This run uses the IHP SG13G2 PDK with a modified .lib file. The gates' delay, capacitance and power values were changed, so the results differ from those of the original IHP SG13G2. The other PDK files (.lef, .gds, wire RC) are unchanged.

### config.mk
export PLATFORM = ihp-sg13g2
export DESIGN_NAME = register_bank
export DESIGN_NICKNAME = d
export VERILOG_FILES = /design/src/rtl/register_bank.sv
export SDC_FILE = /design/constraint.sdc
export NUM_CORES = 1
export LEC_CHECK = 0
export BUFFER_PORTS_ARGS = -buffer_cell sg13g2_buf_2
export CORE_ASPECT_RATIO = 1.25
export CORE_UTILIZATION = 53
export CTS_BUF_LIST = sg13g2_buf_8 sg13g2_buf_16
export DETAILED_ROUTE_END_ITERATION = 8
export GPL_TIMING_DRIVEN = 0
export HOLD_SLACK_MARGIN = 0.03
export LIB_FILES = /design/modified/sg13g2_stdcell_typ_1p20V_25C.lib
export MAX_ROUTING_LAYER = Metal4
export PLACE_DENSITY = 0.81
export SYNTH_ARGS = -nofsm -noshare
export SYNTH_HDL_FRONTEND = slang
export SYNTH_SLANG_ARGS = --single-unit
### constraint.sdc
create_clock -name clk -period 3.3 [get_ports clk]
set_clock_uncertainty 0.1 [all_clocks]
set_input_delay 0.165 -clock clk [delete_from_list [all_inputs] [get_ports clk]]
set_output_delay 0.165 -clock clk [all_outputs]
set_load 0.05 [all_outputs]
### src/rtl/register_bank.sv
// Bank of DEPTH registers with one read-modify-write operation per clock,
// zero/carry flags from the last executed operation, and two combinational read ports.
module register_bank #(
  parameter int WIDTH  = 8,
  parameter int DEPTH  = 8,
  parameter int BYPASS = 0
) (
  input  logic                       clk,
  input  logic                       rst,
  input  logic                       ce,
  input  logic                       we,
  input  logic [2:0]                 op,
  input  logic [$clog2(DEPTH)-1:0]   waddr,
  input  logic [WIDTH-1:0]           in,
  input  logic [$clog2(DEPTH)-1:0]   raddr_a,
  input  logic [$clog2(DEPTH)-1:0]   raddr_b,
  output logic [WIDTH-1:0]           out_a,
  output logic [WIDTH-1:0]           out_b,
  output logic                       zero,
  output logic                       carry
);

  localparam int unsigned AW = $clog2(DEPTH);

  localparam logic [2:0] OP_LOAD = 3'd0;
  localparam logic [2:0] OP_INC  = 3'd1;
  localparam logic [2:0] OP_DEC  = 3'd2;
  localparam logic [2:0] OP_SHL  = 3'd3;
  localparam logic [2:0] OP_SHR  = 3'd4;
  localparam logic [2:0] OP_CLR  = 3'd5;

  logic [WIDTH-1:0] regs [DEPTH];
  logic [WIDTH-1:0] cur;
  logic [WIDTH-1:0] nxt;
  logic [WIDTH-1:0] stored_a;
  logic [WIDTH-1:0] stored_b;
  logic             nxt_carry;
  logic             op_valid;
  logic             addr_valid;
  logic             exec;

  // Target register value; addresses past DEPTH match nothing and mark the write invalid.
  always_comb begin
    cur        = '0;
    addr_valid = 1'b0;
    for (int i = 0; i < DEPTH; i++) begin
      if (waddr == AW'(i)) begin
        cur        = regs[i];
        addr_valid = 1'b1;
      end
    end
  end

  // Operation result and its carry/borrow/shifted-out bit.
  always_comb begin
    nxt       = cur;
    nxt_carry = 1'b0;
    op_valid  = 1'b1;
    case (op)
      OP_LOAD: nxt = in;
      OP_INC:  {nxt_carry, nxt} = {1'b0, cur} + (WIDTH+1)'(1);
      OP_DEC:  {nxt_carry, nxt} = {1'b0, cur} - (WIDTH+1)'(1);
      OP_SHL: begin
        nxt       = {cur[WIDTH-2:0], 1'b0};
        nxt_carry = cur[WIDTH-1];
      end
      OP_SHR: begin
        nxt       = {1'b0, cur[WIDTH-1:1]};
        nxt_carry = cur[0];
      end
      OP_CLR:  nxt = '0;
      default: op_valid = 1'b0;
    endcase
  end

  // Reset is included so a bypassed read cannot leak a value while rst is low.
  assign exec = rst & ce & we & op_valid & addr_valid;

  always_comb begin
    stored_a = '0;
    stored_b = '0;
    for (int i = 0; i < DEPTH; i++) begin
      if (raddr_a == AW'(i)) stored_a = regs[i];
      if (raddr_b == AW'(i)) stored_b = regs[i];
    end
  end

  assign out_a = (BYPASS != 0 && exec && raddr_a == waddr) ? nxt : stored_a;
  assign out_b = (BYPASS != 0 && exec && raddr_b == waddr) ? nxt : stored_b;

  // Register file and flags; everything holds unless an operation executes.
  always_ff @(posedge clk or negedge rst) begin
    if (!rst) begin
      for (int i = 0; i < DEPTH; i++) regs[i] <= '0;
      zero  <= 1'b0;
      carry <= 1'b0;
    end else if (exec) begin
      for (int i = 0; i < DEPTH; i++) begin
        if (waddr == AW'(i)) regs[i] <= nxt;
      end
      zero  <= (nxt == '0);
      carry <= nxt_carry;
    end
  end

endmodule

### ihp-sg13g2_excerpts/config.mk
# Excerpt of ihp-sg13g2/config.mk
# The design's config.mk overrides what is set with ?=.
export DONT_USE_CELLS += \
sg13g2_lgcp_1 \
sg13g2_sighold \
sg13g2_slgcp_1 \
sg13g2_dfrbp_2
export MIN_ROUTING_LAYER    ?= Metal2
export MAX_ROUTING_LAYER    ?= Metal5
### ihp-sg13g2_excerpts/tech.lef
# Excerpt of ihp-sg13g2/lef/sg13g2_tech.lef
LAYER Metal1
  TYPE ROUTING ;
  DIRECTION HORIZONTAL ;
  PITCH 0.42 ;
  WIDTH 0.16 ;
END Metal1
LAYER Metal2
  TYPE ROUTING ;
  DIRECTION VERTICAL ;
  PITCH 0.48 ;
  WIDTH 0.20 ;
END Metal2
LAYER Metal3
  TYPE ROUTING ;
  DIRECTION HORIZONTAL ;
  PITCH 0.42 ;
  WIDTH 0.20 ;
END Metal3
LAYER Metal4
  TYPE ROUTING ;
  DIRECTION VERTICAL ;
  PITCH 0.48 ;
  WIDTH 0.20 ;
END Metal4
LAYER Metal5
  TYPE ROUTING ;
  DIRECTION HORIZONTAL ;
  PITCH 0.42 ;
  WIDTH 0.20 ;
END Metal5
# Excerpt of ihp-sg13g2/lef/sg13g2_stdcell.lef
SITE CoreSite
  CLASS CORE ;
  SIZE 0.48 BY 3.78 ;
END CoreSite
### ihp-sg13g2_excerpts/setRC.tcl
# Excerpt of ihp-sg13g2/setRC.tcl
# kohm/um and pF/um, for estimates until the routed wires are extracted.
set_layer_rc -layer Metal2 -resistance 2.53519E-03 -capacitance 1.69121E-04
set_layer_rc -layer Metal3 -resistance 1.54329E-03 -capacitance 1.82832E-04
set_layer_rc -layer Metal4 -resistance 6.31424E-04 -capacitance 1.66454E-04
set_layer_rc -layer Metal5 -resistance 6.84051E-04 -capacitance 8.57431E-05
set_wire_rc -signal -resistance 2.07259E-03 -capacitance 1.73072E-04
set_wire_rc -clock -resistance 2.48603E-03 -capacitance 1.44812E-04
### ihp-sg13g2_excerpts/modified/cells.lib
/* modified .lib: these are not the original PDK's values */
/* Excerpt of the modified library that the flow read. It holds, for a selection of cell families,
   the type with the most total area after synthesis of the first run. It also covers part of the
   worst setup path after synthesis of the first run. Delay tables are given for some arcs of that
   path, cut to the rows and columns near its slews and loads. Of an arc's conditions, only those
   that set its delay on the path are kept. Further tables are examples, with their first few index
   points only. Other cells, attributes and tables are omitted. */
/* /design/modified/sg13g2_stdcell_typ_1p20V_25C.lib (modified) */
library (sg13g2_stdcell_typ_1p20V_25C) {
  delay_model : table_lookup;
  capacitive_load_unit (1,pf);
  leakage_power_unit : "1pW";
  time_unit : "1ns";
  voltage_unit : "1V";
  nom_voltage : 1.2;
  power_lut_template (POWER_7x7ds1) {
    variable_1 : input_transition_time;
    variable_2 : total_output_net_capacitance;
  }
  lu_table_template (TIMING_DELAY_7x7ds1) {
    variable_1 : input_net_transition;
    variable_2 : total_output_net_capacitance;
  }
  power_lut_template (passive_POWER_7x1ds1) {
    variable_1 : input_transition_time;
  }
  cell (sg13g2_a21oi_1) {
    area : 9.072;
    cell_leakage_power : 160.268;
    pin (Y) {
      direction : "output";
      function : "!((A1*A2)+B1)";
      internal_power () {
        related_pin : "B1";
        rise_power (POWER_7x7ds1) {
          index_1 ("0.0186, 0.0966, 0.174");
          index_2 ("0.001, 0.0234");
          values ( \
            "0.00280007, 0.00335874", \
            "0.00272585, 0.00304801", \
            "0.00291813, 0.00295243" \
          );
        }
      }
    }
    pin (A1) {
      direction : "input";
      capacitance : 0.0037674;
      rise_capacitance : 0.0037324;
      fall_capacitance : 0.0038024;
    }
    pin (A2) {
      direction : "input";
      capacitance : 0.00381186;
      rise_capacitance : 0.00386977;
      fall_capacitance : 0.00375395;
    }
    pin (B1) {
      direction : "input";
      capacitance : 0.00359786;
      rise_capacitance : 0.003686;
      fall_capacitance : 0.00350974;
    }
  }
  cell (sg13g2_a221oi_1) {
    area : 14.5152;
    pin (Y) {
      direction : "output";
      function : "!((A1*A2)+(B1*B2)+C1)";
      timing () {
        related_pin : "A2";
        timing_sense : negative_unate;
        timing_type : combinational;
        when : "(A1 * B1 * !B2 * !C1)";
        cell_rise (TIMING_DELAY_7x7ds1) {
          index_1 ("0.0186, 0.0966");
          index_2 ("0.001, 0.0234");
          values ( \
            "0.15658, 0.420128", \
            "0.196532, 0.46174" \
          );
        }
      }
    }
    pin (A1) {
      direction : "input";
      capacitance : 0.00370819;
      rise_capacitance : 0.00367656;
      fall_capacitance : 0.00373981;
    }
    pin (A2) {
      direction : "input";
      capacitance : 0.00375309;
      rise_capacitance : 0.00381345;
      fall_capacitance : 0.00369274;
    }
    pin (B1) {
      direction : "input";
      capacitance : 0.00365566;
      rise_capacitance : 0.00364526;
      fall_capacitance : 0.00366606;
    }
    pin (B2) {
      direction : "input";
      capacitance : 0.00377574;
      rise_capacitance : 0.00385656;
      fall_capacitance : 0.00369493;
    }
    pin (C1) {
      direction : "input";
      capacitance : 0.00356988;
      rise_capacitance : 0.00366671;
      fall_capacitance : 0.00347304;
    }
  }
  cell (sg13g2_and2_1) {
    area : 9.072;
    cell_leakage_power : 192.654;
    pin (X) {
      direction : "output";
      function : "(A*B)";
      timing () {
        related_pin : "A";
        timing_sense : positive_unate;
        timing_type : combinational;
        cell_rise (TIMING_DELAY_7x7ds1) {
          index_1 ("0.0186, 0.0966, 0.174");
          index_2 ("0.001, 0.0234, 0.039");
          values ( \
            "0.0590048, 0.120223, 0.159119", \
            "0.0876536, 0.149738, 0.188566", \
            "0.106454, 0.169274, 0.208303" \
          );
        }
      }
    }
    pin (A) {
      direction : "input";
      capacitance : 0.00310192;
      rise_capacitance : 0.00310413;
      fall_capacitance : 0.0030997;
    }
    pin (B) {
      direction : "input";
      capacitance : 0.00309407;
      rise_capacitance : 0.00315919;
      fall_capacitance : 0.00302894;
    }
  }
  cell (sg13g2_buf_1) {
    area : 7.2576;
    cell_leakage_power : 277.999;
    pin (X) {
      direction : "output";
      function : "A";
    }
    pin (A) {
      direction : "input";
      capacitance : 0.00276134;
      rise_capacitance : 0.00279713;
      fall_capacitance : 0.00272554;
    }
  }
  cell (sg13g2_buf_4) {
    area : 14.5152;
    pin (X) {
      direction : "output";
      function : "A";
      timing () {
        related_pin : "A";
        timing_sense : positive_unate;
        timing_type : combinational;
        cell_rise (TIMING_DELAY_7x7ds1) {
          index_1 ("0.174, 0.3294");
          index_2 ("0.001, 0.0936");
          values ( \
            "0.149172, 0.232401", \
            "0.195317, 0.284179" \
          );
        }
      }
    }
    pin (A) {
      direction : "input";
      capacitance : 0.00451662;
      rise_capacitance : 0.00470822;
      fall_capacitance : 0.00432503;
    }
  }
  cell (sg13g2_dfrbpq_1) {
    area : 48.9888;
    cell_leakage_power : 1169.08;
    pin (Q) {
      direction : "output";
      function : "IQ";
      timing () {
        related_pin : "CLK";
        timing_sense : non_unate;
        timing_type : rising_edge;
        cell_rise (TIMING_DELAY_7x7ds1) {
          index_1 ("0.0186, 0.0966, 0.174");
          index_2 ("0.001, 0.0234, 0.039");
          values ( \
            "0.228216, 0.323472, 0.386713", \
            "0.283069, 0.379165, 0.442576", \
            "0.320546, 0.416465, 0.47986" \
          );
        }
      }
    }
    pin (CLK) {
      direction : "input";
      capacitance : 0.0034898;
      rise_capacitance : 0.00374138;
      fall_capacitance : 0.00319628;
      internal_power () {
        rise_power (passive_POWER_7x1ds1) {
          index_1 ("0.0186, 0.0966, 0.174");
          values ( \
            "0.0132562, 0.0127926, 0.0128243" \
          );
        }
      }
    }
    pin (D) {
      direction : "input";
      capacitance : 0.00178872;
      rise_capacitance : 0.00177601;
      fall_capacitance : 0.00180145;
    }
    pin (RESET_B) {
      direction : "input";
      capacitance : 0.00640919;
      rise_capacitance : 0.0064217;
      fall_capacitance : 0.00639876;
    }
    ff (IQ,IQN) {
      clear : "RESET_B'";
      clocked_on : "CLK";
      next_state : "D";
    }
  }
  cell (sg13g2_inv_1) {
    area : 5.4432;
    cell_leakage_power : 138.607;
    pin (Y) {
      direction : "output";
      function : "!(A)";
    }
    pin (A) {
      direction : "input";
      capacitance : 0.00306817;
      rise_capacitance : 0.00312354;
      fall_capacitance : 0.00301281;
    }
  }
  cell (sg13g2_inv_2) {
    area : 7.2576;
    pin (Y) {
      direction : "output";
      function : "!(A)";
      timing () {
        related_pin : "A";
        timing_sense : negative_unate;
        timing_type : combinational;
        cell_fall (TIMING_DELAY_7x7ds1) {
          index_1 ("0.0186, 0.0966");
          index_2 ("0.001, 0.0468");
          values ( \
            "0.0195522, 0.0809836", \
            "0.0386665, 0.132491" \
          );
        }
      }
    }
    pin (A) {
      direction : "input";
      capacitance : 0.00607212;
      rise_capacitance : 0.00618075;
      fall_capacitance : 0.00596348;
    }
  }
  cell (sg13g2_mux2_1) {
    area : 18.144;
    pin (X) {
      direction : "output";
      function : "(!S*A0)+(S*A1)";
      timing () {
        related_pin : "S";
        timing_sense : negative_unate;
        timing_type : combinational;
        when : "(A0 * !A1)";
        cell_fall (TIMING_DELAY_7x7ds1) {
          index_1 ("0.0186, 0.0966");
          index_2 ("0.001, 0.0234");
          values ( \
            "0.214841, 0.31726", \
            "0.266588, 0.368895" \
          );
        }
      }
    }
    pin (A0) {
      direction : "input";
      capacitance : 0.00269713;
      rise_capacitance : 0.00273832;
      fall_capacitance : 0.00265594;
    }
    pin (A1) {
      direction : "input";
      capacitance : 0.00279807;
      rise_capacitance : 0.00283909;
      fall_capacitance : 0.00275705;
    }
    pin (S) {
      direction : "input";
      capacitance : 0.0048988;
      rise_capacitance : 0.00494369;
      fall_capacitance : 0.00485391;
    }
  }
  cell (sg13g2_mux4_1) {
    area : 38.1024;
    cell_leakage_power : 1190.34;
    pin (X) {
      direction : "output";
      function : "(A0*(!S0*!S1))+(A1*(S0*!S1))+(A2*(!S0*S1))+(A3*(S0*S1))";
      internal_power () {
        related_pin : "S1";
        rise_power (POWER_7x7ds1) {
          index_1 ("0.0186, 0.0966, 0.174");
          index_2 ("0.001, 0.0234, 0.039");
          values ( \
            "0.00602354, 0.00626589, 0.00630291", \
            "0.00626119, 0.00655474, 0.00657402", \
            "0.00648147, 0.0067035, 0.00676182" \
          );
        }
      }
    }
    pin (A0) {
      direction : "input";
      capacitance : 0.00269893;
      rise_capacitance : 0.0027411;
      fall_capacitance : 0.00265675;
    }
    pin (A1) {
      direction : "input";
      capacitance : 0.00267695;
      rise_capacitance : 0.00271653;
      fall_capacitance : 0.00263737;
    }
    pin (A2) {
      direction : "input";
      capacitance : 0.00269762;
      rise_capacitance : 0.00273812;
      fall_capacitance : 0.00265712;
    }
    pin (A3) {
      direction : "input";
      capacitance : 0.00275753;
      rise_capacitance : 0.00279689;
      fall_capacitance : 0.00271815;
    }
    pin (S0) {
      direction : "input";
      capacitance : 0.00800132;
      rise_capacitance : 0.00953574;
      fall_capacitance : 0.00646689;
    }
    pin (S1) {
      direction : "input";
      capacitance : 0.00486751;
      rise_capacitance : 0.0049211;
      fall_capacitance : 0.00481392;
    }
  }
  cell (sg13g2_nand2_1) {
    area : 7.2576;
    cell_leakage_power : 214.488;
    pin (Y) {
      direction : "output";
      function : "!(A*B)";
    }
    pin (A) {
      direction : "input";
      capacitance : 0.00279935;
      rise_capacitance : 0.00283981;
      fall_capacitance : 0.00275889;
    }
    pin (B) {
      direction : "input";
      capacitance : 0.00288878;
      rise_capacitance : 0.00300315;
      fall_capacitance : 0.00277439;
    }
  }
  cell (sg13g2_nand4_1) {
    area : 10.8864;
    pin (Y) {
      direction : "output";
      function : "!(A*B*C*D)";
      timing () {
        related_pin : "B";
        timing_sense : negative_unate;
        timing_type : combinational;
        cell_fall (TIMING_DELAY_7x7ds1) {
          index_1 ("0.0186, 0.0966, 0.174");
          index_2 ("0.001, 0.0234, 0.039");
          values ( \
            "0.0754966, 0.26415, 0.393824", \
            "0.102931, 0.298099, 0.428409", \
            "0.122468, 0.330291, 0.461559" \
          );
        }
      }
    }
    pin (A) {
      direction : "input";
      capacitance : 0.0027849;
      rise_capacitance : 0.0028154;
      fall_capacitance : 0.00275439;
    }
    pin (B) {
      direction : "input";
      capacitance : 0.00292003;
      rise_capacitance : 0.00301377;
      fall_capacitance : 0.00282628;
    }
    pin (C) {
      direction : "input";
      capacitance : 0.0029382;
      rise_capacitance : 0.00304427;
      fall_capacitance : 0.00283213;
    }
    pin (D) {
      direction : "input";
      capacitance : 0.00290936;
      rise_capacitance : 0.00302763;
      fall_capacitance : 0.0027911;
    }
  }
  cell (sg13g2_nor2_1) {
    area : 7.2576;
    cell_leakage_power : 140.97;
    pin (Y) {
      direction : "output";
      function : "!(A+B)";
      timing () {
        related_pin : "A";
        timing_sense : negative_unate;
        timing_type : combinational;
        cell_rise (TIMING_DELAY_7x7ds1) {
          index_1 ("0.0186, 0.0966, 0.174");
          index_2 ("0.001, 0.0234");
          values ( \
            "0.0620829, 0.255917", \
            "0.0971037, 0.301979", \
            "0.116133, 0.34217" \
          );
        }
      }
    }
    pin (A) {
      direction : "input";
      capacitance : 0.00398329;
      rise_capacitance : 0.00394596;
      fall_capacitance : 0.00402063;
    }
    pin (B) {
      direction : "input";
      capacitance : 0.00382397;
      rise_capacitance : 0.00392053;
      fall_capacitance : 0.0037274;
    }
  }
  cell (sg13g2_o21ai_1) {
    area : 9.072;
    cell_leakage_power : 252.014;
    pin (Y) {
      direction : "output";
      function : "!((A1+A2)*B1)";
      timing () {
        related_pin : "A1";
        timing_sense : negative_unate;
        timing_type : combinational;
        cell_rise (TIMING_DELAY_7x7ds1) {
          index_1 ("0.0186, 0.0966");
          index_2 ("0.001, 0.0234, 0.039");
          values ( \
            "0.0728572, 0.243753, 0.360773", \
            "0.10393, 0.279075, 0.396402" \
          );
        }
      }
    }
    pin (A1) {
      direction : "input";
      capacitance : 0.00418072;
      rise_capacitance : 0.00429558;
      fall_capacitance : 0.00406586;
    }
    pin (A2) {
      direction : "input";
      capacitance : 0.00414234;
      rise_capacitance : 0.00437415;
      fall_capacitance : 0.00391054;
    }
    pin (B1) {
      direction : "input";
      capacitance : 0.00397994;
      rise_capacitance : 0.00409153;
      fall_capacitance : 0.00386835;
    }
  }
  cell (sg13g2_or4_1) {
    area : 14.5152;
    cell_leakage_power : 182.44;
    pin (X) {
      direction : "output";
      function : "(A+B+C+D)";
      timing () {
        related_pin : "B";
        timing_sense : positive_unate;
        timing_type : combinational;
        cell_fall (TIMING_DELAY_7x7ds1) {
          index_1 ("0.0186, 0.0966");
          index_2 ("0.001, 0.0234");
          values ( \
            "0.210337, 0.311179", \
            "0.241107, 0.342132" \
          );
        }
      }
    }
    pin (A) {
      direction : "input";
      capacitance : 0.00258785;
      rise_capacitance : 0.00260102;
      fall_capacitance : 0.00257468;
    }
    pin (B) {
      direction : "input";
      capacitance : 0.00249715;
      rise_capacitance : 0.00253225;
      fall_capacitance : 0.00246206;
    }
    pin (C) {
      direction : "input";
      capacitance : 0.00246439;
      rise_capacitance : 0.00251537;
      fall_capacitance : 0.00241342;
    }
    pin (D) {
      direction : "input";
      capacitance : 0.00238229;
      rise_capacitance : 0.00248657;
      fall_capacitance : 0.00227801;
    }
  }
  cell (sg13g2_xnor2_1) {
    area : 14.5152;
    cell_leakage_power : 547.295;
    pin (Y) {
      direction : "output";
      function : "!(A^B)";
    }
    pin (A) {
      direction : "input";
      capacitance : 0.00719589;
      rise_capacitance : 0.00723837;
      fall_capacitance : 0.00715341;
    }
    pin (B) {
      direction : "input";
      capacitance : 0.00651304;
      rise_capacitance : 0.0065403;
      fall_capacitance : 0.00648577;
    }
  }
  cell (sg13g2_xor2_1) {
    area : 14.5152;
    pin (X) {
      direction : "output";
      function : "(A^B)";
      timing () {
        related_pin : "B";
        timing_sense : positive_unate;
        timing_type : combinational;
        when : "!A";
        cell_fall (TIMING_DELAY_7x7ds1) {
          index_1 ("0.0186, 0.0966, 0.174");
          index_2 ("0.001, 0.0234");
          values ( \
            "0.110921, 0.19437", \
            "0.153684, 0.239112", \
            "0.182803, 0.27038" \
          );
        }
      }
    }
    pin (A) {
      direction : "input";
      capacitance : 0.00735395;
      rise_capacitance : 0.00744147;
      fall_capacitance : 0.00726641;
    }
    pin (B) {
      direction : "input";
      capacitance : 0.00657358;
      rise_capacitance : 0.00667747;
      fall_capacitance : 0.0064697;
    }
  }
}
Results with the modified .lib:
# Word-level counts from Yosys, hierarchy flattened
# Index checks and enable logic that the tools add are counted.
classes:
  addsub: 2
  eq_ne: 26
  n_mux: 35
  n_bitwise: 4
  n_reduce_logical: 14
ops:
  columns: ["op", "count"]
  rows:
  - ["$mux W8", 24]
  - ["$pmux W8 S6", 1]
  - ["$eq A3 B3 Y1 const B", 14]
  - ["$eq A3 B2 Y1 const B", 8]
  - ["$reduce_and A2 Y1", 8]
  - ["$eq A3 B1 Y1 const B", 4]
  - ["$logic_not A3 Y1", 4]
  - ["$add A8 B1 Y9 const B", 1]
  - ["$mux W1", 9]
  - ["$sub A8 B1 Y9 const B", 1]
  - ["$logic_not A8 Y1", 1]
  - ["$reduce_or A6 Y1", 1]
  - ["$and A1 B1 Y1", 4]
  - ["$pmux W1 S4", 1]
word_totals:
  reg_bits: 66
  inputBits: 24
  output_inout_bits: 18

# Depth between registers and ports, before layout
# Gate-level depths: netlist of the first run.
logic_depth:
  depth_word: 12
  ltp_mapped: 14

# Worst setup path after synthesis of the first run
# Ideal clock, no wire load.
synth_timing:
  path_type: "input -> register"
  from: "in waddr[2]"
  to: "reg zero"
  setup_ns: 0.195
  t_arrival_ns: 2.330
  t_required_ns: 3.005
  path_slack_ns: 0.675
  cell_stages: 12
  path_buffers: 3
  cell_sequence: "buf_16 mux2_1 mux2_1 a221oi_1 buf_2 nand4_1 xor2_1 a221oi_1 buf_4 inv_2 or4_1 o21ai_1"
synth_between:
  elab_chain_cells: 12
  word_cells_on_any_way: 29
  cone_classes: "add/sub: 2; eq/ne: 7; mux: 17; bitwise: 1; reduce/logical: 2"
synth_rtl:
  columns: ["item", "line_no", "source"]
  rows:
  - ["from (decl)", "13", "input logic [$clog2(DEPTH)-1:0] waddr,"]
  - ["$logic_not A3 Y1", "47", "if (waddr == AW'(i)) begin"]
  - ["$mux W8 (8 in a row)", "47", null]
  - ["$sub A8 B1 Y9 or $add A8 B1 Y9 (tied branches)", "62, 61", null]
  - ["$pmux W8 S6", "59", "case (op)"]
  - ["$logic_not A8 Y1", "101", "zero <= (nxt == '0);"]
  - ["to (signal assigned)", "101", null]
  - ["to (decl)", "19", "output logic zero,"]
# Parallel ways exist; a longest one is shown, timed or not.
# A chain may end at the register's enable or synchronous reset.

# Worst setup path after layout of the first run
layout_timing:
  from: "in waddr[1]"
  to: "reg zero"
# The elaborated chain is that of the path after synthesis.

# Cells and area after synthesis of the first run, for the excerpt's cell types
synth_cell_usage:
  columns: ["cell_type", "count", "total_area_um2"]
  rows:
  - ["dfrbpq_1", 66, 3233.3]
  - ["mux4_1", 29, 1105.0]
  - ["mux2_1", 48, 870.9]
  - ["a21oi_1", 46, 417.3]
  - ["nor2_1", 55, 399.2]
  - ["o21ai_1", 44, 399.2]
  - ["nand2_1", 43, 312.1]
  - ["buf_1", 39, 283.0]
  - ["a221oi_1", 17, 246.8]
  - ["and2_1", 13, 117.9]
  - ["buf_4", 6, 87.1]
  - ["nand4_1", 8, 87.1]
  - ["xnor2_1", 6, 87.1]
  - ["or4_1", 3, 43.5]
  - ["inv_1", 5, 27.2]
  - ["inv_2", 3, 21.8]
  - ["xor2_1", 1, 14.5]
  - ["other types (19)", 89, 997.3]
  - ["all cells", 521, 8750.2]

# Cell delays on the worst setup path before layout of the first run
# Ideal clock, no wire load.
synth_launch:
  path_type: "input -> register"
  input_arrival_ns: 0.1650
synth_path_arcs:
  columns: ["cell_type", "pins", "edge_in_out", "input_transition_ns", "fanout", "load_cap_pF", "arc_delay_ns"]
  rows:
  - ["buf_16", "A to X", "rise to rise", 0.0000, 10, 0.0527, 0.0600]
  - ["mux2_1", "S to X", "rise to fall", 0.0275, 1, 0.0027, 0.2283]
  - ["mux2_1", "A0 to X", "fall to fall", 0.0546, 1, 0.0037, 0.1872]
  - ["a221oi_1", "A2 to Y", "fall to rise", 0.0586, 4, 0.0176, 0.3736]
  - ["buf_2", "A to X", "rise to rise", 0.3777, 10, 0.0341, 0.2278]
  - ["nand4_1", "B to Y", "rise to fall", 0.0918, 1, 0.0065, 0.1488]
  - ["xor2_1", "B to X", "fall to fall", 0.1206, 1, 0.0037, 0.1731]
  - ["a221oi_1", "A2 to Y", "fall to rise", 0.0825, 1, 0.0047, 0.2332]
  - ["buf_4", "A to X", "rise to rise", 0.1751, 9, 0.0384, 0.1831]
  - ["inv_2", "A to Y", "rise to fall", 0.0633, 1, 0.0025, 0.0331]
  - ["or4_1", "B to X", "fall to fall", 0.0204, 1, 0.0041, 0.2248]
  - ["o21ai_1", "A1 to Y", "fall to rise", 0.0528, 1, 0.0018, 0.0925]
synth_capture:
  t_arrival_ns: 2.3304
  t_required_ns: 3.0050
  path_slack_ns: 0.6746

Results with the modified .lib:
==> flow_metrics.tcl, run 1 <==
set metrics [dict create \
    hpwlAfterDp_mm 17.7 \
    drtIter0Drc 580 \
    finalHoldViolCount 0 \
    crit_family "buffers and inverters" \
    synth_nets 545 \
    startpoint "waddr[1]" \
    max-cap-violations 0 \
    antenna_found_initial 0 \
    num_vias 4882 \
    tightest_slew_ns 1.33 \
    yosys.area.top_type_share_pct 37.0 \
    vdd_drop_max_uv 9890 \
    clkLatencyLatePin_ns 0.35 \
    syn_area_mm2 0.00875 \
    grt_pass1_vias 4624 \
    grt_max_degree 17 \
    via_per_inst 7.52 \
    start_kind "input pin" \
    netSwitchingFraction_pct 25.0 \
    synth-compound-area-share_pct 14.6 \
    finalSetupViolations 0 \
    period_needed_ns 3.14 \
    path_buf_inv 8 \
    die_width_um 150 \
    cts_buffer_depth 2 \
    core_mm2 0.0160 \
    yosys-top-cells-area "dfrbpq_1 (37%), mux4_1 (13%), mux2_1 (10%)" \
    required_ns 3.35 \
    period_share_pct 95.2 \
    worst_path_max_delay_cell "nor4_2" \
    worstSetupEndpointType "register" \
    leakage_nw 710 \
    cp_cell_sequence "buf_2 > buf_4 > buf_1 > inv_2 > buf_1 > mux2_1 > buf_2 > buf_1 > nand2_1 > nor4_2 > a21oi_1 > nand2b_1 > nor4_2 > buf_1 > nand2_1 > o21ai_1" \
    max_freq_mhz 318 \
    fillerInstances 785 \
    place_area_mm2 0.00949 \
    finalNetCount 661 \
    critPathMaxFanout 8 \
    pwr-share-clk_pct 32.3 \
    cp_common_cell "buf_1" \
    fin_setup_tns_ns 0 \
    cts_made_buffers 17 \
    max_stage_delay_ns 0.34 \
    io_pins 42 \
    n_tap_cell 0 \
    switching_power_mw 0.871 \
    p_comb_share_pct 20.5 \
    yosysWarnings 1 \
    fp.dieH_um 179 \
    violations "max-fanout violations" \
    wirelength_mm 22.8 \
    core.rowCount 37 \
    grtUsageTotal_pct 16.3 \
    totalPowerFinal_mw 3.48 \
    maxSlewHeadroom_pct 46.9 \
    final-max-slew-violation-count 0 \
    synth_xor_area_share_pct 1.16 \
    grt-ovfl-total 0 \
    cts_sinks 66 \
    power_density_mw_per_mm2 335 \
    drv_fanout 1 \
    yosys.area_share.simple_pct 17.5 \
    die-area_mm2 0.0268 \
    area_delta_synth_final_pct 18.7 \
    yosys_register_bits 66 \
    drc 0 \
    final_core_util_pct 65.0 \
    synth_comb_area_leader "multiplexers" \
    path_clk_slew_ns 0.03 \
    dr.pass1.iters 5 \
    synth_cells 521 \
    root_buffer "buf_8" \
    r2r_start "regs[48]" \
    synth_area_per_cell_um2 16.8 \
    yosysSeqAreaShare_pct 37.0 \
    cp.arrival_ns 3.19 \
    htree_num_levels 4 \
    synth_top_area_cell "dfrbpq_1" \
    holdCritPathClass "in -> async" \
    port_buffers 33 \
    finish.instance_area_mm2 0.0104 \
    p_int_mw 2.60 \
    start_util_pct 54.8 \
    synth.most_common_cell "dfrbpq_1" \
    pwr-share-seq_pct 47.2 \
    ant_nets 0 \
    drive_gt1_share_pct 14.0 \
    ys.flop_type "dfrbpq_1" \
    cts_tree "built" \
    synthTopCellsByCount "dfrbpq_1 (66), nor2_1 (55), mux2_1 (48)" \
    crit_type "in -> reg" \
    whs_ns 0.118 \
    status "finished with violations" \
    grt_pass1_wl_mm 34.4 \
    wl_per_cell_um 35.2 \
    antenna_cells 0 \
    gp_congestion 0.646 \
    synth_cell_types 36 \
    synthMuxAreaShare_pct 22.6 \
]
==> repair_timing <==
| action | CTS | global route |
|---|---|---|
| pin swaps | 2 | 1 |
| setup endpoints to repair | 23 | 33 |
| setup buffers | 1 | 3 |
| hold buffers | 0 | 0 |
| resized for setup | 7 | 9 |
==> metal layers <==
| layer | vias to the layer above | routed length, um | track usage, % |
|---|---|---|---|
| Metal1 | 2230 | - | - |
| Metal4 | 0 | 3100 | 2.83 |
| Metal5 | - | 0 | - |
| Metal3 | 382 | 8650 | 15.4 |
| Metal2 | 2270 | 11100 | 30.8 |
==> cell type report <==
type	instances	area, um2	area share, %
Clock buffer	17	749	7.22
Buffer	58	577	5.56
Sequential cell	66	3240	31.2
Multi-Input combinational cell	388	4890	47.1
Inverter	9	59.9	0.577
Clock inverter	14	76.2	0.734
Timing Repair Buffer	97	791	7.62
==> worst paths after layout <==
check	depth (start not counted)	to	slack [ns]
max in group asynchronous	5	regs[17]	2.11
min	2	regs[61]	0.12
min in group clk	4	carry	0.18
max reg2reg	14	zero	0.18
min reg2reg	2	zero	0.32
max	16	zero	0.16
==> state kept, by name, summed over array words and instances, names as in the netlist <==
| name | count |
|---|---|
| zero | 1 |
| carry | 1 |
| regs | 64 |
==> placed cells by master (no fill, tap or decap), types with 2 or more instances in the layout <==
cell	instances
buf_1	93
dfrbpq_1	64
nor2_1	54
buf_2	51
mux2_1	48
a21oi_1	46
o21ai_1	44
nand2_1	43
mux4_1	29
inv_1	19
buf_16	18
nor2b_1	17
a22oi_1	17
a221oi_1	17
and2_1	13
nand2b_1	11
buf_4	8
nand4_1	8
nand3_1	7
xnor2_1	6
nor4_1	5
nor3_1	4
inv_2	3
or4_1	3
or2_1	2
and4_1	2
buf_8	2
nor2_2	2
nor4_2	2
and3_1	2
dfrbpq_2	2
==> kinds of logic after synthesis <==
group                  count (synthesis)
multiplexers                          77
buffers and inverters                 67
flip-flops                            66
XOR/XNOR                               7
AND/OR/NAND/NOR                      178
AO/OA/AOI/OAI                        126
==> power by group through the flow <==
stage                     registers (mW)  clock network [mW]  logic (mW)
after global placement              1.64                   0       0.632
after floorplan                     1.62                   0       0.493
after CTS                           1.64                1.13       0.695
after global routing                1.65                1.17       0.761
after detailed placement            1.65                   0       0.685
final                               1.64                1.12       0.712
==> metrics by stage <==
| stage | worst slack [ns] | instances |
|---|---|---|
| 2_1_floorplan | 0.675 | 521 |
| 3_3_place_gp | -0.110 | 554 |
| 3_5_place_dp | -0.616 | 614 |
| 4_1_cts | 0.000844 | 646 |
| 5_1_grt | -0.00365 | 649 |
| 6_report | 0.160 | 649 |
Power figures use the tool's default switching activity.
==> run 2, diff against run 1 <==
Settings changed: ABC_AREA set to 1.
Results with the modified .lib:
==> run 2 against run 1 <==
Effect of this change:
- the run still ends with max-fanout violations unresolved
- synthesized cell count rose by 28%
- total power fell by 6.8%
- critical path depth rose by 6
- clock power barely moved
- final area fell by 2.2%
- largest cell class unchanged
- utilization fell by 1.7 points
==> flow_metrics.tcl, run 2 <==
set metrics [dict create \
    required_ns 3.37 \
    ctsResizeCount 0 \
    antenna_cells 0 \
    p_comb_share_pct 15.0 \
    synthTopCellsByCount "nand2_1 (190), o21ai_1 (83), inv_1 (69)" \
    antenna_found_initial 0 \
    path_clk_slew_ns 0.03 \
    drive_gt1_share_pct 15.6 \
    core_mm2 0.0160 \
    die-area_mm2 0.0268 \
    largest_reg_flops 64 \
    violations "max-fanout violations" \
    totalPowerFinal_mw 3.24 \
    rsz0062_at_grt "false" \
    synth_comb_area_leader "simple AND/OR/NAND/NOR gates" \
    synth_top_area_cell "dfrbpq_1" \
    die_width_um 150 \
    metal2Wirelength_mm 10.5 \
    maxSlewHeadroom_pct 45.7 \
    gp_congestion 0.663 \
    period_share_pct 80.7 \
    synth_xor_area_share_pct 0 \
    min-delay-start "op[0]" \
    yosysSeqAreaShare_pct 36.9 \
    worstSetupEndpointType "register" \
    final_common_cell "nand2_1" \
    grt-ovfl-total 0 \
    hpwlAfterDp_mm 17.4 \
    fin_setup_tns_ns 0 \
    clkLatencyLatePin_ns 0.34 \
    path_buf_inv 8 \
    start_kind "input pin" \
    final-max-slew-violation-count 0 \
    synth_cell_types 29 \
    area_delta_synth_final_pct 15.8 \
    syn_area_mm2 0.00876 \
    drv_fanout 1 \
    max-cap-violations 0 \
    worst_path_max_delay_cell "buf_1" \
    placed_cells 734 \
    grt_pass1_vias 4941 \
    synth_area_per_cell_um2 13.2 \
    final_core_util_pct 63.3 \
    period_needed_ns 2.66 \
    fillerInstances 857 \
    status "finished with violations" \
    max_stage_delay_ns 0.30 \
    startpoint "waddr[2]" \
    largest_registers "regs: 64 flops, carry: 1 flops, zero: 1 flops" \
    vdd_drop_max_uv 4020 \
    critPathMaxFanout 8 \
    synth_cells 666 \
    cts_sinks 66 \
    netSwitchingFraction_pct 24.1 \
    num_vias 5406 \
    yosys-top-cells-area "dfrbpq_1 (37%), nand2_1 (16%), o21ai_1 (8.6%)" \
    metal3_length_mm 9.46 \
    synth.most_common_cell "nand2_1" \
    wirelength_mm 23.3 \
    synthMuxAreaShare_pct 4.35 \
    cts_tree "built" \
    pwr-share-seq_pct 50.0 \
    wl_per_cell_um 30.4 \
    core.rowCount 37 \
    regMostFlops "regs" \
    crit_type "in -> reg" \
    finalNetCount 777 \
    grt_pass1_wl_mm 34.9 \
    crit_family "simple AND/OR/NAND/NOR gates" \
    synth-compound-area-share_pct 14.1 \
    cts_buffer_depth 2 \
    switching_power_mw 0.782 \
    cp_common_cell "nand2_1" \
    ant_nets 0 \
    drtIter0Drc 604 \
    final-instance-count-excl-fill 765 \
    leakage_nw 729 \
    cp_cell_sequence "buf_16 > buf_1 > inv_16 > buf_8 > buf_1 > nand4_1 > nand2_1 > nor2_2 > nand2_2 > nor2_2 > nand2_1 > nand2_1 > nand2_1 > nand2_1 > nand3_1 > buf_2 > buf_1 > nor2_1 > nand3_1 > inv_1 > nand3_1 > nand2_1" \
    pwr-share-clk_pct 34.9 \
    grtUsageTotal_pct 16.3 \
    wl_metal4_mm 3.34 \
    grt_max_degree 17 \
    dr.pass1.iters 5 \
    cts_hold_buf 0 \
    n_tap_cell 0 \
    htree_num_levels 4 \
    top_layer_used "Metal4" \
    synth_nets 690 \
    port_buffers 38 \
    fp.dieH_um 179 \
    yosys.area_share.simple_pct 31.7 \
    finalSetupViolations 0 \
    yosys_register_bits 66 \
    max_freq_mhz 375 \
    start_util_pct 54.6 \
    p_int_mw 2.46 \
    layout_common_cells "nand2_1 (190), inv_1 (83), o21ai_1 (83)" \
    ys.flop_type "dfrbpq_1" \
    yosysWarnings 1 \
    via_per_inst 7.07 \
    tightest_slew_ns 1.36 \
    yosys.area.top_type_share_pct 36.9 \
    drc 0 \
    finalHoldViolCount 0 \
    cts_made_buffers 17 \
    cts_setup_buffers 0 \
    power_density_mw_per_mm2 319 \
    cp.arrival_ns 2.73 \
    io_pins 42 \
    holdCritPathClass "in -> reg" \
    root_buffer "buf_8" \
    r2r_start "regs[16]" \
]
==> run 2: cell types whose count changed after synthesis, sizes merged, moves of 33 or more <==
| cell | change |
|---|---|
| a21oi | -46 |
| nand2 | +157 |
| nand3 | +44 |
| nand4 | +33 |
| inv | +85 |
| nor2 | -35 |
| o21ai | +39 |
==> run 2: final timing paths <==
kind                             to  slack (ns)  cells past startpoint
max in group asynchronous  regs[49]        2.28                      4
min                           carry        0.19                      6
min reg2reg                    zero        0.33                      2
max                            zero        0.64                     22
min in group asynchronous      zero        0.35                      3
max reg2reg                    zero        0.84                     17
==> run 2: cells by family after synthesis <==
group                  after synthesis
AOI/OAI and AO/OA                  121
muxes                               21
and+or+nand+nor                    333
buffers and inverters              125
DFF                                 66
==> run 2: per-stage QoR <==
stage          hold WS (ns)  cell area [um2]  setup slack (ns)
2_1_floorplan         0.207             8760              1.46
3_3_place_gp          0.299             9110             0.342
3_5_place_dp          0.318             9330             0.307
4_1_cts               0.171            10200             0.635
5_1_grt               0.204            10200             0.393
6_report              0.190            10200             0.636
==> run 2: final cells by class <==
type / count / area (um2) / share of cell area, %
Multi-Input combinational cell: 475 / 4400 / 43.3
Buffer: 31 / 479 / 4.72
Clock buffer: 17 / 749 / 7.38
Sequential cell: 66 / 3230 / 31.8
Inverter: 94 / 651 / 6.42
Clock inverter: 14 / 76.2 / 0.751
Timing Repair Buffer: 68 / 562 / 5.54
==> run 2: per-layer routing <==
metal   track usage, %  vias to the layer above
Metal3            16.6                      464
Metal2            29.6                     2458
Metal4            2.57                        0
Metal1               -                     2484
Metal5               -                        -
==> run 2: worst reg2reg max path: stages (launching register included) <==
cell,delay (ns)
dfrbpq_1,0.31
nand4_1,0.09
nand2_1,0.09
nor2_2,0.19
nand2_2,0.21
nor2_2,0.14
nand2_1,0.10
nand2_1,0.05
nand2_1,0.06
nand2_1,0.05
nand3_1,0.10
buf_2,0.10
buf_1,0.16
nor2_1,0.22
nand3_1,0.13
inv_1,0.06
nand3_1,0.08
nand2_1,0.05
==> run 2: power groups by stage <==
stage | Clock [mW] | Combinational, mW | Sequential [mW]
2_1_floorplan | 0 | 0.338 | 1.60
3_3_place_gp | 0 | 0.450 | 1.62
3_5_place_dp | 0 | 0.474 | 1.63
4_1_cts | 1.13 | 0.480 | 1.62
5_1_grt | 1.16 | 0.522 | 1.63
6_report | 1.13 | 0.487 | 1.62
==> run 3, diff against run 2 <==
Settings changed: PLACE_DENSITY 0.81 to 0.84.
Clock period 3.3 ns to 2.2 ns, I/O delays scaled along.
Results with the modified .lib:
==> run 3 against run 2 <==
Effect of this change:
- the flow finishes with violations (max-fanout violations, negative setup slack)
- via count up 2.4%
- sequential power up 51%
- combinational power up 62%
- die area unchanged
- worst setup slack worse by 0.68 ns
- total power up 52%
- critical path type is now reg -> reg
- largest cell class unchanged
==> flow_metrics.tcl, run 3 (same netlist as run 2, synthesis figures left out) <==
set metrics [dict create \
    antenna_found_initial 0 \
    r2r_start "regs[16]" \
    cts_sinks 66 \
    tightest_slew_ns 1.25 \
    min-delay-start "ce" \
    largest_reg_flops 64 \
    largest_registers "regs: 64 flops, carry: 1 flops, zero: 1 flops" \
    grt-ovfl-total 0 \
    drv_fanout 1 \
    finalNetCount 800 \
    max_freq_mhz 445 \
    core.rowCount 37 \
    wirelength_mm 23.7 \
    critPathMaxFanout 5 \
    status "finished with violations" \
    crit_type "reg -> reg" \
    whs_ns 0.126 \
    multi_input_area_mm2 0.00445 \
    dr.pass1.iters 5 \
    final-max-slew-violation-count 0 \
    fin_setup_tns_ns -0.148 \
    final_common_cell "nand2_1" \
    path_clk_slew_ns 0.03 \
    maxSlewHeadroom_pct 50.2 \
    antenna_cells 0 \
    grtUsageTotal_pct 16.7 \
    ant_nets 0 \
    vdd_drop_max_uv 6540 \
    violations "max-fanout violations, negative setup slack" \
    seqCellArea_mm2 0.00327 \
    grt_pass1_vias 5118 \
    totalPowerFinal_mw 4.91 \
    required_ns 2.23 \
    num_vias 5537 \
    regMostFlops "regs" \
    cts_hold_buf 0 \
    grt_pass1_wl_mm 35.8 \
    setup_ws_ns -0.0482 \
    start_util_pct 54.6 \
    finalHoldViolCount 0 \
    leakage_nw 725 \
    gp_congestion 0.677 \
    start_kind "register" \
    period_share_pct 102 \
    die-area_mm2 0.0268 \
    grt_max_degree 17 \
    rsz0062_at_grt "true" \
    via_per_inst 7.03 \
    holdCritPathClass "in -> reg" \
    drc 0 \
    cts_made_buffers 17 \
    worstSetupEndpointType "register" \
    cp.arrival_ns 2.28 \
    port_buffers 38 \
    core_mm2 0.0160 \
    clkLatencyLatePin_ns 0.35 \
    period_needed_ns 2.25 \
    htree_num_levels 4 \
    cts_tree "built" \
    drive_gt1_share_pct 20.7 \
    max-cap-violations 0 \
    die_width_um 150 \
    cts_buffer_depth 2 \
    startpoint "regs[16]" \
    drtIter0Drc 631 \
    fillerInstances 808 \
    power_density_mw_per_mm2 469 \
    hpwlAfterDp_mm 17.5 \
    fp.dieH_um 179 \
    io_pins 42 \
    wl_per_cell_um 30.1 \
    finalSetupViolations 9 \
    n_tap_cell 0 \
    layout_common_cells "nand2_1 (185), o21ai_1 (83), inv_1 (81)" \
    area_delta_synth_final_pct 19.6 \
    root_buffer "buf_8" \
]
[run 3: changes by cell type in the layout (fill, tap and decap cells not counted), sizes merged]
cell / previous run / this run
buf: 116 / 139
[run 3: per-stage QoR]
stage | area (um2) | utilization, % | setup WS, ns | cells
global route | 10500 | 65.3 | -0.180 | 788
floorplan | 8760 | - | 0.380 | 666
global placement | 9110 | 56.8 | -0.707 | 704
finish | 10500 | 65.3 | -0.0482 | 788
detailed placement | 9320 | 58.1 | -0.663 | 733
CTS | 10400 | 64.5 | 0.0000866 | 780
[run 3: metal layers]
metal	up-vias	wire length, um	track usage, %	part of all wire, %
Metal5	-	0	-	0
Metal4	0	3260	2.13	14
Metal3	472	9280	16.8	39
Metal2	2529	11100	31.2	47
Metal1	2536	-	-	-
[run 3: what timing repair did]
action / 4_1_cts / 5_1_grt
gates resized for setup: 28 / 19
setup buffers: 16 / 8
setup endpoints to repair: 24 / 43
pin swaps: 10 / 10
[run 3: where the power goes]
group / total (mW) / switching [mW] / internal (mW)
registers: 2.44 / 0.142 / 2.30
clock network: 1.69 / 0.531 / 1.15
logic: 0.787 / 0.507 / 0.280
[run 3: final timing paths]
path                       cells past startpoint  slack, ns  endpoint
max                                           16      -0.05  regs[55]
min                                            5       0.13      zero
max reg2reg                                   16      -0.05  regs[55]
min reg2reg                                    2       0.31      zero
max in group asynchronous                      5       1.02  regs[25]
min in group asynchronous                      2       0.15  regs[52]
[run 3: cell type report]
class | count | area share, %
sequential | 66 | 31.2
buffer | 31 | 4.67
clock buffer | 17 | 7.15
multi-input combinational | 475 | 42.4
clock inverter | 14 | 0.727
inverter | 94 | 6.32
timing repair buffer | 91 | 7.53
[run 3: worst max-delay path, stage by stage, from the launching register on]
cell and delay [ns]:
dfrbpq_2 0.28, nand4_1 0.07, nand2_1 0.09, nor2_2 0.17, nand2_2 0.15, buf_8 0.13, inv_8 0.03, and3_1 0.12
nand4_1 0.19, inv_2 0.10, nand4_1 0.18, nand2b_2 0.07, inv_2 0.03, nand3_1 0.05, buf_4 0.14, nand2_2 0.07
o21ai_1 0.07
